File: src/rtl/dot_engine_arbiter.sv
// Round-robin arbiter sharing one dot-product engine between NREQ requesters.
// One job in flight: capture the winner's operands, start the engine, return result or timeout.
module dot_engine_arbiter #(
   parameter int NREQ    = 4,
   parameter int VEC_LEN = 16,
   parameter int ELEM_W  = 8,
   parameter int RES_W   = 16,
   parameter int TIMEOUT = 4096
) (
   input  logic                            clk,
   input  logic                            rst,
   input  logic [NREQ-1:0]                 req,
   input  logic [NREQ*VEC_LEN*ELEM_W-1:0]  req_a,
   input  logic [NREQ*VEC_LEN*ELEM_W-1:0]  req_b,
   output logic [NREQ-1:0]                 grant,
   output logic [NREQ-1:0]                 resp_valid,
   output logic [RES_W-1:0]                resp_data,
   output logic                            resp_err,
   output logic                            busy,
   output logic                            eng_start,
   output logic [VEC_LEN*ELEM_W-1:0]       eng_a,
   output logic [VEC_LEN*ELEM_W-1:0]       eng_b,
   input  logic [RES_W-1:0]                eng_c,
   input  logic                            eng_done,
   output logic [15:0]                     jobs_done
);

   localparam int VW    = VEC_LEN * ELEM_W;
   localparam int PTR_W = (NREQ > 1) ? $clog2(NREQ) : 1;
   localparam int CNT_W = (TIMEOUT > 1) ? $clog2(TIMEOUT) : 1;

   typedef enum logic [1:0] {IDLE, ISSUE, WAIT, RESP} state_t;

   state_t             state;
   logic [PTR_W-1:0]   rr_ptr;
   logic [PTR_W-1:0]   owner;
   logic [CNT_W-1:0]   tmo_cnt;
   logic               found;
   logic [PTR_W-1:0]   winner;

   // Lowest requester overall, overridden by the lowest one at or after rr_ptr.
   always_comb begin
      found  = 1'b0;
      winner = '0;
      for (int i = NREQ - 1; i >= 0; i--) begin
         if (req[i]) begin
            found  = 1'b1;
            winner = PTR_W'(i);
         end
      end
      for (int i = NREQ - 1; i >= 0; i--) begin
         if (req[i] && (PTR_W'(i) >= rr_ptr)) begin
            winner = PTR_W'(i);
         end
      end
   end

   assign busy       = (state != IDLE);
   assign eng_start  = (state == ISSUE);
   assign resp_valid = (state == RESP) ? (NREQ'(1) << owner) : '0;

   always_ff @(posedge clk) begin
      if (rst) begin
         state     <= IDLE;
         rr_ptr    <= '0;
         owner     <= '0;
         tmo_cnt   <= '0;
         grant     <= '0;
         eng_a     <= '0;
         eng_b     <= '0;
         resp_data <= '0;
         resp_err  <= 1'b0;
         jobs_done <= '0;
      end else begin
         grant <= '0;
         unique case (state)
            IDLE: begin
               if (found) begin
                  grant  <= NREQ'(1) << winner;
                  eng_a  <= req_a[int'(winner)*VW +: VW];
                  eng_b  <= req_b[int'(winner)*VW +: VW];
                  owner  <= winner;
                  rr_ptr <= (int'(winner) == NREQ - 1) ? '0 : winner + 1'b1;
                  state  <= ISSUE;
               end
            end
            ISSUE: begin
               tmo_cnt <= '0;
               state   <= WAIT;
            end
            WAIT: begin
               tmo_cnt <= tmo_cnt + 1'b1;
               // A completion in the last allowed cycle still counts as success.
               if (eng_done) begin
                  resp_data <= eng_c;
                  resp_err  <= 1'b0;
                  state     <= RESP;
               end else if (tmo_cnt == CNT_W'(TIMEOUT - 1)) begin
                  resp_data <= '0;
                  resp_err  <= 1'b1;
                  state     <= RESP;
               end
            end
            RESP: begin
               jobs_done <= jobs_done + 1'b1;
               state     <= IDLE;
            end
            default: state <= IDLE;
         endcase
      end
   end

endmodule

File: config.mk
export PLATFORM = asap7
export DESIGN_NAME = dot_engine_arbiter
export DESIGN_NICKNAME = d
export VERILOG_FILES = /design/src/rtl/dot_engine_arbiter.sv
export SDC_FILE = /design/constraint.sdc
export NUM_CORES = 1
export LEC_CHECK = 0
export BUFFER_PORTS_ARGS = -buffer_cell BUFx2_ASAP7_75t_R
export CAP_MARGIN = 5
export CORE_AREA = 1 1 44.9 45.1
export CORNER = WC
export CTS_BUF_LIST = BUFx2_ASAP7_75t_R
export DETAILED_ROUTE_END_ITERATION = 10
export DIE_AREA = 0 0 45.9 46.1
export PLACE_DENSITY = 0.41
export RECOVER_POWER = 100
export SETUP_SLACK_MARGIN = 30.0
export SLEW_MARGIN = 10
export SYNTH_ARGS = -nofsm -noshare
export SYNTH_HDL_FRONTEND = slang
export SYNTH_SLANG_ARGS = --single-unit
File: constraint.sdc
# times in ps, capacitances in fF
create_clock -name clk -period 510 [get_ports clk]
set_input_delay 0 -clock clk [delete_from_list [all_inputs] [get_ports clk]]
set_output_delay 0 -clock clk [all_outputs]
set_load 5 [all_outputs]
After elaboration in Yosys (flattened, before gate mapping)

Index checks and enable logic that the tools add are counted.

Multiplexer cells: 22
Eq/ne operators: 7
Bitwise logic cells: 2
Order comparisons: 3
Reductions and logical operators: 11
Add/sub/neg operators: 3
Shift operators: 4

Operators with widths:

| cell                    | count |
|---|---|
| $shiftx A512 B10 Y128   | 2 |
| $mux W16                | 2 |
| $pmux W12 S2            | 1 |
| $mux W2                 | 11 |
| $add A16 B1 Y16 const B | 1 |
| $add A12 B1 Y12 const B | 1 |
| $eq A12 B12 Y1 const B  | 1 |
| $pmux W2 S4             | 1 |
| $shl A1 B2 Y4 const A   | 2 |
| $mux W1                 | 6 |
| $reduce_and A2 Y1       | 3 |
| $reduce_bool A2 Y1      | 3 |
| $eq A2 B1 Y1 const B    | 2 |
| $eq A2 B2 Y1 const B    | 2 |
| $ge A1 B2 Y1 const A    | 2 |
| $mux W4                 | 1 |
| $logic_and A1 B1 Y1     | 3 |
| $ne A3 B3 Y1 const B    | 1 |
| $reduce_or A3 Y1        | 1 |
| $add A2 B1 Y2 const B   | 1 |
| $ge A2 B2 Y1 const A    | 1 |
| $logic_not A2 Y1        | 1 |
| $ne A2 B2 Y1 const B    | 1 |
| $not A1 Y1              | 2 |

Bits of input ports: 1047
Output and inout bits: 299
Bits in registers: 311
Logic and storage cells: 62

Longest topological paths before layout

Gate-level depths: netlist of run 1.

Depth in word-level cells: 9
Gate-level depth with buffers: 10
Mapped depth without buffers: 6

Worst setup path before layout of run 1

Ideal clock, no wire load.

Path type: flip-flop to flip-flop
Start point: register state[0]
End point: register jobs_done[14]
Stages on the path, launching flop included: 8
Buffers on the path: 1
Path slack: 2.9 ps
Library setup time: 27.6 ps
Period minus slack after synthesis: 507.1 ps
Required time: 482.4 ps
Arrival time: 479.4 ps
Path through: DFFHQNx1 BUFx3 OR5x1 OR5x1 OR5x1 NOR2x1 XNOR2x1 AND2x4

Longest elaborated chain between the ends: 1

Ends and longest elaborated chain:

| what                   | RTL line | source |
|---|---|---|
| start, declared        | 34       | `state_t state;` |
| start signal, assigned | 64       | `state <= IDLE;` |
| start signal, assigned | 84       | `state <= ISSUE;` |
| start signal, assigned | 89       | `state <= WAIT;` |
| $eq A2 B2 Y1           | 76       | `unique case (state)` |
| end signal, assigned   | 105      | `jobs_done <= jobs_done + 1'b1;` |
| end, declared          | 25       | `output logic [15:0] jobs_done` |

Every way passes these cells.
A chain may end at the register's enable or synchronous reset.

Final worst setup path of run 1

Start point: register rr_ptr[1]
End point: register eng_a[20]

Longest elaborated chain between the ends: 6

Ends and longest elaborated chain:

| what                      | RTL line | source |
|---|---|---|
| start, declared           | 35       | `logic [PTR_W-1:0] rr_ptr;` |
| start signal, assigned    | 83       | `rr_ptr <= (int'(winner) == NREQ - 1) ? '0 : winner + 1'b1;` |
| $ge A2 B2 Y1              | 52       | `if (req[i] && (PTR_W'(i) >= rr_ptr)) begin` |
| $logic_and A1 B1 Y1       | 52       |  |
| $mux W2 (2 in a row)      | 52       |  |
| $mux W2 (*)               | 52       |  |
| $shiftx A512 B10 Y128 (*) | 80       | `eng_a <= req_a[int'(winner)*VW +: VW];` |
| end signal, assigned      | 80       |  |
| end, declared             | 21       | `output logic [VEC_LEN*ELEM_W-1:0] eng_a,` |

Mark *: on every way between the ends. The rest lies on a longest branch, timed or not.

==> results of run 1 <==
cell type report:
type	count	area, um^2	share of cell area
Clock buffer	104	7.58	0.0133
Clock inverter	20	1.36	0.00238
Inverter	316	13.8	0.0243
Multi-Input combinational cell	1707	163	0.287
Sequential cell	311	90.7	0.159
Tap cell	408	11.9	0.0209
Timing Repair Buffer	3572	282	0.494
worst max-delay path, cell delays in order, from the launching register on:
cell	delay [ps]
DFFHQNx1	88
OA21x2	34
OA211x2	57
AO21x2	52
BUFx6f	33
BUFx12f	29
BUFx12f	28
BUFx12f	35
BUFx12f	25
AO21x1	41
AO21x1	39
AO32x1	47
metal layers:
metal,GRT usage,vias up
M1,-,15739
M2,0.207,21744
M3,0.172,3565
M4,0.0630,996
M5,0.0561,10
M6,0.000581,6
M7,0,-
worst paths after layout:
check / slack, ps / cells past startpoint / endpoint / startpoint
setup reg to reg: -29 / 11 / eng_a[20] / rr_ptr[1]
hold reg to reg: 90 / 1 / jobs_done[13] / jobs_done[13]
hold / removal: -103 / 4 / eng_a[55] / req_a[439]
setup / recovery: -29 / 11 / eng_a[20] / rr_ptr[1]
timing repair:
item                                    in CTS  in global routing
hold endpoints to repair                   311                278
hold buffers                               885               1074
setup buffers                               28                 28
pin swaps                                   29                114
resized for setup                          167                212
cloned                                      21                 32
endpoints found under the setup margin     263                267
power by group through the flow:
stage / clock network (W) / registers, W / logic (W)
detailed placement: 0 / 0.000763 / 0.00124
CTS: 0.000445 / 0.000739 / 0.00142
global route: 0.000473 / 0.000742 / 0.00171
finish: 0.000431 / 0.000739 / 0.00165
global placement: 0 / 0.000763 / 0.00124
floorplan: 0 / 0.000761 / 0.000936
kinds of logic (layout without fill, tap and decap cells):
| logic type | after synthesis | after routing | synth area share |
|---|---|---|---|
| AND/OR/NAND/NOR | 872 | 872 | 0.254 |
| AO/OA/AOI/OAI | 831 | 831 | 0.272 |
| buffers and inverters | 830 | 4012 | 0.172 |
| flip-flops | 311 | 311 | 0.301 |
| XOR/XNOR | 4 | 4 | 0.00217 |
sequential cells by signal, summed over array words and instances (netlist names):
name / cells
tmo_cnt: 12
rr_ptr: 2
state: 2
eng_a: 128
eng_b: 128
grant: 4
jobs_done: 16
owner: 2
resp_data: 16
resp_err: 1
through the flow:
step,instance area (um^2),cells,hold WS [ps]
after floorplan,302,2848,-4.65
after CTS,476,5304,-146
after global placement,389,4246,36.6
after detailed placement,389,4246,37.0
final,571,6438,-103
after global routing,571,6438,-157
synth_stat cells:
| cell | count |
|---|---|
| BUFx3 | 21 |
| OA211x2 | 6 |
| NOR2x1 | 16 |
| AO211x2 | 1 |
| BUFx6f | 1 |
| AND2x4 | 1 |
| OA21x2 | 15 |
| OAI21x1 | 1 |
| AOI211x1 | 2 |
| BUFx4f | 3 |
| AND3x1 | 23 |
| AND2x2 | 522 |
| OR5x1 | 4 |
| AOI21x1 | 11 |
| NAND2x1 | 17 |
| BUFx2 | 489 |
| XNOR2x1 | 1 |
| OR3x1 | 272 |
| OA22x2 | 1 |
| XNOR2x2 | 3 |
| DFFHQNx1 | 311 |
| INVx1 | 316 |
| AO21x1 | 518 |
| OR2x2 | 8 |
| OR4x1 | 8 |
| AOI22x1 | 1 |
| AO32x1 | 273 |
| NAND3x1 | 1 |
| AO221x1 | 2 |
cell usage in the layout (no fill, tap or decap), types with 2 or more instances in the layout:
master       n
BUFx2     3475
AO21x1     512
AND2x2     456
INVx1      315
DFFHQNx1   311
AO32x1     273
OR3x1      272
BUFx12f     79
AND2x4      67
BUFx6f      65
BUFx3       40
AND3x1      21
NAND2x1     17
INVx2       15
OA21x2      15
NOR2x1      15
AOI21x1     11
OR4x1        8
OR2x2        8
BUFx4f       8
OA211x2      6
AO21x2       6
BUFx5        6
OR5x1        4
XNOR2x2      3
INVx5        3
AND3x4       2
AO221x1      2
AOI211x1     2
INVx3        2
==> summary.md, run 1 <==
| Metric | Value |
|---|---|
| Minimum clock period | 539 ps |
| Largest cells by area after synthesis | DFFHQNx1, AND2x2, AO21x1 |
| Worst Hold Class | input port to flop |
| I/O pin cnt | 1346 |
| Final setup skew | 23.9 ps |
| Final #Nets | 7025 |
| Post-detail-place hpwl | around 15000 um |
| Final Routed Wirelength | 19600 um |
| Final ANT Viol Nets | 0 |
| Synthesized cell area | 302 um^2 |
| Share of cells above drive strength 1 | 0.707 |
| Sw frac | 0.377 |
| Final core utilization | 0.296 |
| Final Power | between 0.002 and 0.003 W |
| Core area | 1930 um^2 |
| CTS tree | done |
| Pint | 0.00175 W |
| H-Tree Depth | 3 |
| Vias | between 40000 and 50000 |
| Iter 0 DRT Violations | 709 |
| Worst-case clock buffer depth | 3 |
| Filler cell count | 9266 |
| Synth cell types | 29 |
| Clk pwr share | 0.153 |
| First-pass GRT wire length | 24400 um |
| Remaining Overflow, GRT | 0 |
| Final setup viols | 132 |
| GRT Overall Usage | 0.100 |
| M4 wire len | 2610 um |
| Fmax | 1860 MHz |
| Req. time, crit path | between 600 and 700 ps |
| Critical Path Fanout Max | 5 |
| Largest net degree at the start of global routing | 39 |
| Vias/cell | between 6 and 7 |
| Net Sw Power | between 0.001 and 0.0015 W |
| Row cnt | 163 |
| Wire length per cell | 3.04 um |
| Crit Path Class | flop to flop |
| Leak | 7510 nW |
| Wl on M2 | 7060 um |
| DR top layer | M7 |
| Die area | 2120 um^2 |
| Status | finished, violations left |
| Setup tns final | -1194 ps |
| VDD IR-drop max | ~1700 uV |
| Synth area leader | DFFHQNx1 |
| Mapped Cells | 2848 |
| Crit share post-route | 1.06 |
| Syn nets | 3895 |
| Synth-to-Final Area Change | 89.1% |
| M3 WL | 8300 um |
| Pwr Density | 4930 nW/um^2 |
| YS warnings | 1 |
| DRC | 0 |
| Maxcap violations | 0 |
| Die X | approximately 46 um |
| Post-route setup slack | -28.5 ps |
| # clock sinks | just over 300 |
| #FFs+latches synth | 311 |
| Vias in the first global route | 33639 |
| Initial core utilization | 0.156 |
| Final GP Congestion | 0.610 |
| Worst Hold Margin | -103 ps |
| Crit path DAT | 724 ps |
| Share of the synthesized area in the top cell type | 0.301 |
| Worst-margin pin slew | between 150 and 200 ps |
| Sequential area share after synthesis | 0.301 |
| Die height | 46.1 um |
| Slew margin rel. | 0.403 |
| Critical Path Start Type | flop |
| Average size of a mapped cell | 0.106 um^2 |
| Clock slew at reported path FFs | 41 ps |
| Crit. End Element | flop |
| Max Slew Vio Count | 0 |
| Port bufs | 1345 |
| Reg power frac | 0.262 |
| Pre-CTS setup slack | -11.0 ps |
| CTS Buf Count | 70 |
| Failing checks | hold timing, setup timing |
| RSZ-0062 raised after global routing | yes |
| ANT cells | 0 |
| Root buffer selected by CTS | BUFx2 |
| Combinational share of power | 0.584 |
| Final hold viol count | 256 |
| TritonRoute pass-1 iters | 5 |
| Clock latency on the worst-skew pair | slightly above 200 ps |
Note: power is estimated with default switching activity, not from simulation.
==> run 2: changes to the inputs <==
--- a/config.mk
+++ b/config.mk
@@ -5,14 +5,14 @@
 export SDC_FILE = /design/constraint.sdc
 export NUM_CORES = 1
 export LEC_CHECK = 0
-export BUFFER_PORTS_ARGS = -buffer_cell BUFx2_ASAP7_75t_R
 export CAP_MARGIN = 5
-export CORE_AREA = 1 1 44.9 45.1
+export CORE_AREA = 2 2 43.7 43.9
 export CORNER = WC
 export CTS_BUF_LIST = BUFx2_ASAP7_75t_R
 export DETAILED_ROUTE_END_ITERATION = 10
-export DIE_AREA = 0 0 45.9 46.1
-export PLACE_DENSITY = 0.41
+export DIE_AREA = 0 0 45.7 45.9
+export DONT_BUFFER_PORTS = 1
+export PLACE_DENSITY = 0.36
 export RECOVER_POWER = 100
 export SETUP_SLACK_MARGIN = 30.0
 export SLEW_MARGIN = 10
==> run 2 against run 1 <==
The run ends with hold timing unresolved. Sequential share of layout area increased by 6.0 points. Via count decreased by 20%. First-iteration DRC count decreased by 3.7%. Global-route usage decreased by 0.43 points. Power decreased by 13%. Worst hold slack got worse by 50 ps. Sequential power about the same. Critical path type unchanged. Largest cell class is now multi-input combinational cells.
==> summary.md, run 2 (same netlist as run 1, synthesis figures left out) <==
| Metric | Value |
|---|---|
| ANT cells | 0 |
| Req. time, crit path | approximately 700 ps |
| Post-detail-place hpwl | 14300 um |
| Vias | 33650 |
| Wire length per cell | 4.19 um |
| Clock slew at reported path FFs | 39 ps |
| First-pass GRT wire length | 22700 um |
| Die area | 2100 um^2 |
| Maxcap violations | 0 |
| DP Cell Count | 2881 |
| Final #Nets | 5008 |
| Top Usage Layer GRT | M2 |
| Root buffer selected by CTS | BUFx2 |
| CTS tree | done |
| Iter 0 DRT Violations | 683 |
| GRT Overall Usage | 0.0957 |
| Reg2Reg Setup Slack | around 0.43 ps |
| Worst-case clock buffer depth | 3 |
| Final hold viol count | ~280 |
| Post-route setup slack | 0.431 ps |
| Placed cell area | 291 um^2 |
| Port bufs | 0 |
| Slew margin rel. | 0.415 |
| Final core utilization | 0.239 |
| Status | finished, violations left |
| I/O pin cnt | 1346 |
| Vias/cell | 7.67 |
| Non-Filler Instances | 4387 |
| Crit share post-route | 0.999 |
| Cell area after layout | 414 um^2 |
| Most common cell after layout, fill and taps aside | BUFx2 |
| Crit. End Element | flop |
| Die height | roughly 46 um |
| Pre-CTS setup slack | -4.95 ps |
| M3 global-route usage | 0.152 |
| Final Routed Wirelength | 18400 um |
| Slowest stage delay, CP | 104 ps |
| Crit path DAT | 695 ps |
| # clock sinks | 311 |
| Final setup skew | approximately 21 ps |
| Critical path's top delay family | simple AND/OR/NAND/NOR gates |
| Fmax | 1960 MHz |
| Row cnt | 154 |
| TritonRoute pass-1 iters | 4 |
| Core area | 1730 um^2 |
| Remaining Overflow, GRT | 0 |
| CP Cell Sequence | OR3x1, OR4x1, OR5x1, AO21x2, BUFx2, AO32x1 |
| Largest registers | eng_a: 128 flops, eng_b: 128 flops |
| Final ANT Viol Nets | 0 |
| DRC | 0 |
| Clock latency on the worst-skew pair | 197 ps |
| Most frequent cells in the layout | BUFx2, AO21x1, AND2x2, INVx1, DFFHQNx1 |
| Leak | 5130 nW |
| Slowest CP cell | DFFHQNx1 |
| Die X | 45.7 um |
| Pwr Density | 5920 nW/um^2 |
| Crit Path Class | flop to flop |
| Vias in the first global route | 26380 |
| Max Slew Vio Count | 0 |
| Worst Path Buf+Inv | 1 |
| Worst-margin pin slew | 187 ps |
| FF/Latch Area | 90.7 um^2 |
| Final setup viols | 0 |
| Critical Path Start Type | flop |
| VDD IR-drop max | 1370 uV |
| CTS Buf Count | 69 |
| Filler cell count | 7403 |
| M4 usage | 0.0905 |
| Synth-to-Final Area Change | 37.2% |
| Largest net degree at the start of global routing | 53 |
| Worst Hold Class | input port to flop |
| Worst Hold Margin | -153 ps |
| Share of cells above drive strength 1 | 0.559 |
| H-Tree Depth | 3 |
| GR Util M2 | 0.170 |
| Multi-input logic area | 161 um^2 |
| Failing checks | hold timing |
| Final GP Congestion | 0.627 |
| RSZ-0062 raised after global routing | yes |
| Initial core utilization | 0.174 |
| Minimum clock period | 510 ps |
| Critical Path Fanout Max | 16 |
run 2: cell count changes in the layout (fill, tap and decap cells not counted), sizes merged:
| cell | delta |
|---|---|
| BUF | -2023 |
| INV | -6 |
run 2: layer usage:
metal  wire (um)  vias up
M4          3240     1107
M7             0        -
M5          2080       26
M6            39        6
M1             -    11693
M2          5880    17287
M3          7130     3531
run 2: worst paths after layout:
kind | startpoint | cells past startpoint | end
min reg2reg | jobs_done[13] | 1 | jobs_done[13]
max | tmo_cnt[1] | 6 | resp_data[10]
max reg2reg | tmo_cnt[1] | 6 | resp_data[10]
min | req[1] | 3 | grant[2]
run 2: cell type report:
class / count / share of cell area
clock buffers: 97 / 0.0171
clock inverters: 14 / 0.00211
well taps: 386 / 0.0272
multi-input cells: 1707 / 0.390
inverters: 316 / 0.0335
repair buffers: 1556 / 0.311
flip-flops and latches: 311 / 0.219
run 2: worst reg2reg max path, stage delays in order (launching register included):
cell and delay [ps]:
DFFHQNx1 104, OR3x1 63, OR4x1 68, OR5x1 86, AO21x2 48, BUFx2 58, AO32x1 72
run 2: metrics by stage:
stage               power (W)  setup TNS, ps
floorplan             0.00170              0
global route          0.00255           -352
detailed placement    0.00180          -22.4
CTS                   0.00237              0
finish                0.00245              0
global placement      0.00180          -18.2
run 2: what timing repair did:
action / CTS / global route
hold endpoints to repair: 311 / 284
resized for setup: 209 / 67
endpoints found under the setup margin: 254 / 267
pin swaps: 26 / 37
cloned: 27 / 4
hold buffers: 609 / 732
setup buffers: 16 / 7
run 2: power by group:
group	internal, W	switching, W	total (W)
Combinational	0.000615	0.000693	0.00131
Clock	0.000153	0.000248	0.000401
Sequential	0.000716	0.0000229	0.000739
Total	0.00148	0.000964	0.00245
==> run 3: changes to the inputs <==
--- a/config.mk
+++ b/config.mk
@@ -12,6 +12,7 @@
 export DETAILED_ROUTE_END_ITERATION = 10
 export DIE_AREA = 0 0 45.7 45.9
 export DONT_BUFFER_PORTS = 1
+export HOLD_SLACK_MARGIN = 5.0
 export PLACE_DENSITY = 0.36
 export RECOVER_POWER = 100
 export SETUP_SLACK_MARGIN = 30.0
==> run 3 against run 2 <==
The flow still finishes with violations (hold timing). Clock-buffer cell count unchanged. First-iteration DRC count decreased by 0.88%. Die area unchanged.
==> summary.md, run 3 (same netlist as run 1, synthesis figures left out) <==
| Metric | Value |
|---|---|
| Initial core utilization | 0.174 |
| Final core utilization | 0.239 |
| Fmax | 1960 MHz |
| Pwr Density | 5920 nW/um^2 |
| Req. time, crit path | 695 ps |
| Final setup skew | between 15 and 20 ps |
| Remaining Overflow, GRT | 0 |
| Largest registers | eng_a: 128 flops, eng_b: 128 flops |
| Root buffer selected by CTS | BUFx2 |
| Post-detail-place hpwl | 14300 um |
| Wire length per cell | ~4.2 um |
| Synth-to-Final Area Change | 37.2% |
| Core area | 1730 um^2 |
| Crit path DAT | 695 ps |
| H-Tree Depth | 3 |
| Critical Path Fanout Max | 16 |
| VDD IR-drop max | between 1000 and 1500 uV |
| Final GP Congestion | 0.627 |
| Crit Path Class | flop to flop |
| Vias/cell | 7.67 |
| CTS tree | done |
| First-pass GRT wire length | approximately 23000 um |
| Vias in the first global route | between 20000 and 30000 |
| Final ANT Viol Nets | 0 |
| ANT cells | 0 |
| Die area | around 2100 um^2 |
| Share of cells above drive strength 1 | 0.559 |
| Final hold viol count | 277 |
| DRC | 0 |
| Max Slew Vio Count | 0 |
| Worst Hold Margin | -153 ps |
| Die height | 45.9 um |
| Worst-case clock buffer depth | 3 |
| Port bufs | 0 |
| Final #Nets | 5008 |
| Largest net degree at the start of global routing | 53 |
| Final Routed Wirelength | 18400 um |
| Vias | 33647 |
| Final Power | 0.00245 W |
| I/O pin cnt | 1346 |
| RSZ-0062 raised after global routing | yes |
| Slew margin rel. | 0.410 |
| Leak | approximately 5100 nW |
| Minimum clock period | approximately 510 ps |
| Final setup viols | 0 |
| CTS Buf Count | 69 |
| Worst Hold Class | input port to flop |
| Crit share post-route | 0.999 |
| Critical Path Start Type | flop |
| Clock latency on the worst-skew pair | 197 ps |
| Failing checks | hold timing |
| Clock slew at reported path FFs | 39 ps |
| Placed cell area | 291 um^2 |
| GRT Overall Usage | 0.0957 |
| Most common cell after layout, fill and taps aside | BUFx2 |
| Iter 0 DRT Violations | ~680 |
| Slowest stage delay, CP | 103 ps |
| Worst-margin pin slew | 189 ps |
| Status | finished, violations left |
| TritonRoute pass-1 iters | 4 |
| Cell area after layout | 414 um^2 |
| Most frequent cells in the layout | BUFx2, AO21x1, AND2x2, INVx1, DFFHQNx1 |
| Maxcap violations | 0 |
| CP Cell Sequence | OR3x1, OR4x1, OR5x1, AO21x2, BUFx2, AO32x1 |
| Slowest CP cell | DFFHQNx1 |
| Crit. End Element | flop |
| Setup tns final | 0 ps |
| # clock sinks | approximately 310 |
| Die X | 45.7 um |
| Row cnt | 154 |
[run 3: cell counts in the layout (fill, tap and decap cells not counted)]
Identical to the previous run, type by type.
[run 3: layer usage]
layer  routed length (um)  global-route usage  vias to the layer above
M4                   3240              0.0905                     1079
M1                      -                   -                    11693
M5                   2050              0.0680                       30
M6                     42             0.00315                       12
M7                      6            0.000500                        -
M2                   5860               0.170                    17275
M3                   7150               0.152                     3558
[run 3: through the flow]
stage | instances | worst slack [ps]
4_1_cts | 3644 | 9.76
5_1_grt | 4387 | -9.58
3_3_place_gp | 2881 | -2.71
2_1_floorplan | 2848 | 15.2
3_5_place_dp | 2881 | -4.95
6_report | 4387 | 0.753
[run 3: power breakdown]
part           switching (W)  internal, W  leakage, nW
Sequential         0.0000230     0.000716          851
Combinational       0.000694     0.000615         4170
Clock               0.000248     0.000153          103
[run 3: worst paths after layout]
check	start	end	slack, ps	cells past startpoint
worst max-delay path	tmo_cnt[1]	resp_data[10]	0.8	6
worst min-delay path	req[1]	grant[2]	-153	3
worst max register to register	tmo_cnt[1]	resp_data[10]	0.8	6
worst min register to register	jobs_done[13]	jobs_done[13]	93	1
[run 3: worst max-delay path, delay by kind of cell (launching register included)]
family / cells / cell delay, ps
buffers and inverters: 1 / 58
flip-flops: 1 / 103
AND/OR/NAND/NOR: 3 / 216
AO/OA/AOI/OAI: 2 / 113
[run 3: final cells by class]
type	instances	area (um^2)
Multi-Input combinational cell	1707	161
Inverter	316	13.9
Fill cell	7400	1320
Tap cell	386	11.3
Clock inverter	14	0.875
Timing Repair Buffer	1556	129
Clock buffer	97	7.07
Sequential cell	311	90.7
[run 3: repair_timing]
action	CTS	global route
hold endpoints to repair	311	283
setup buffers	16	7
endpoints found under the setup margin	254	267
hold buffers	609	732
pin swaps	26	37
cloned	27	4
resized for setup	209	67
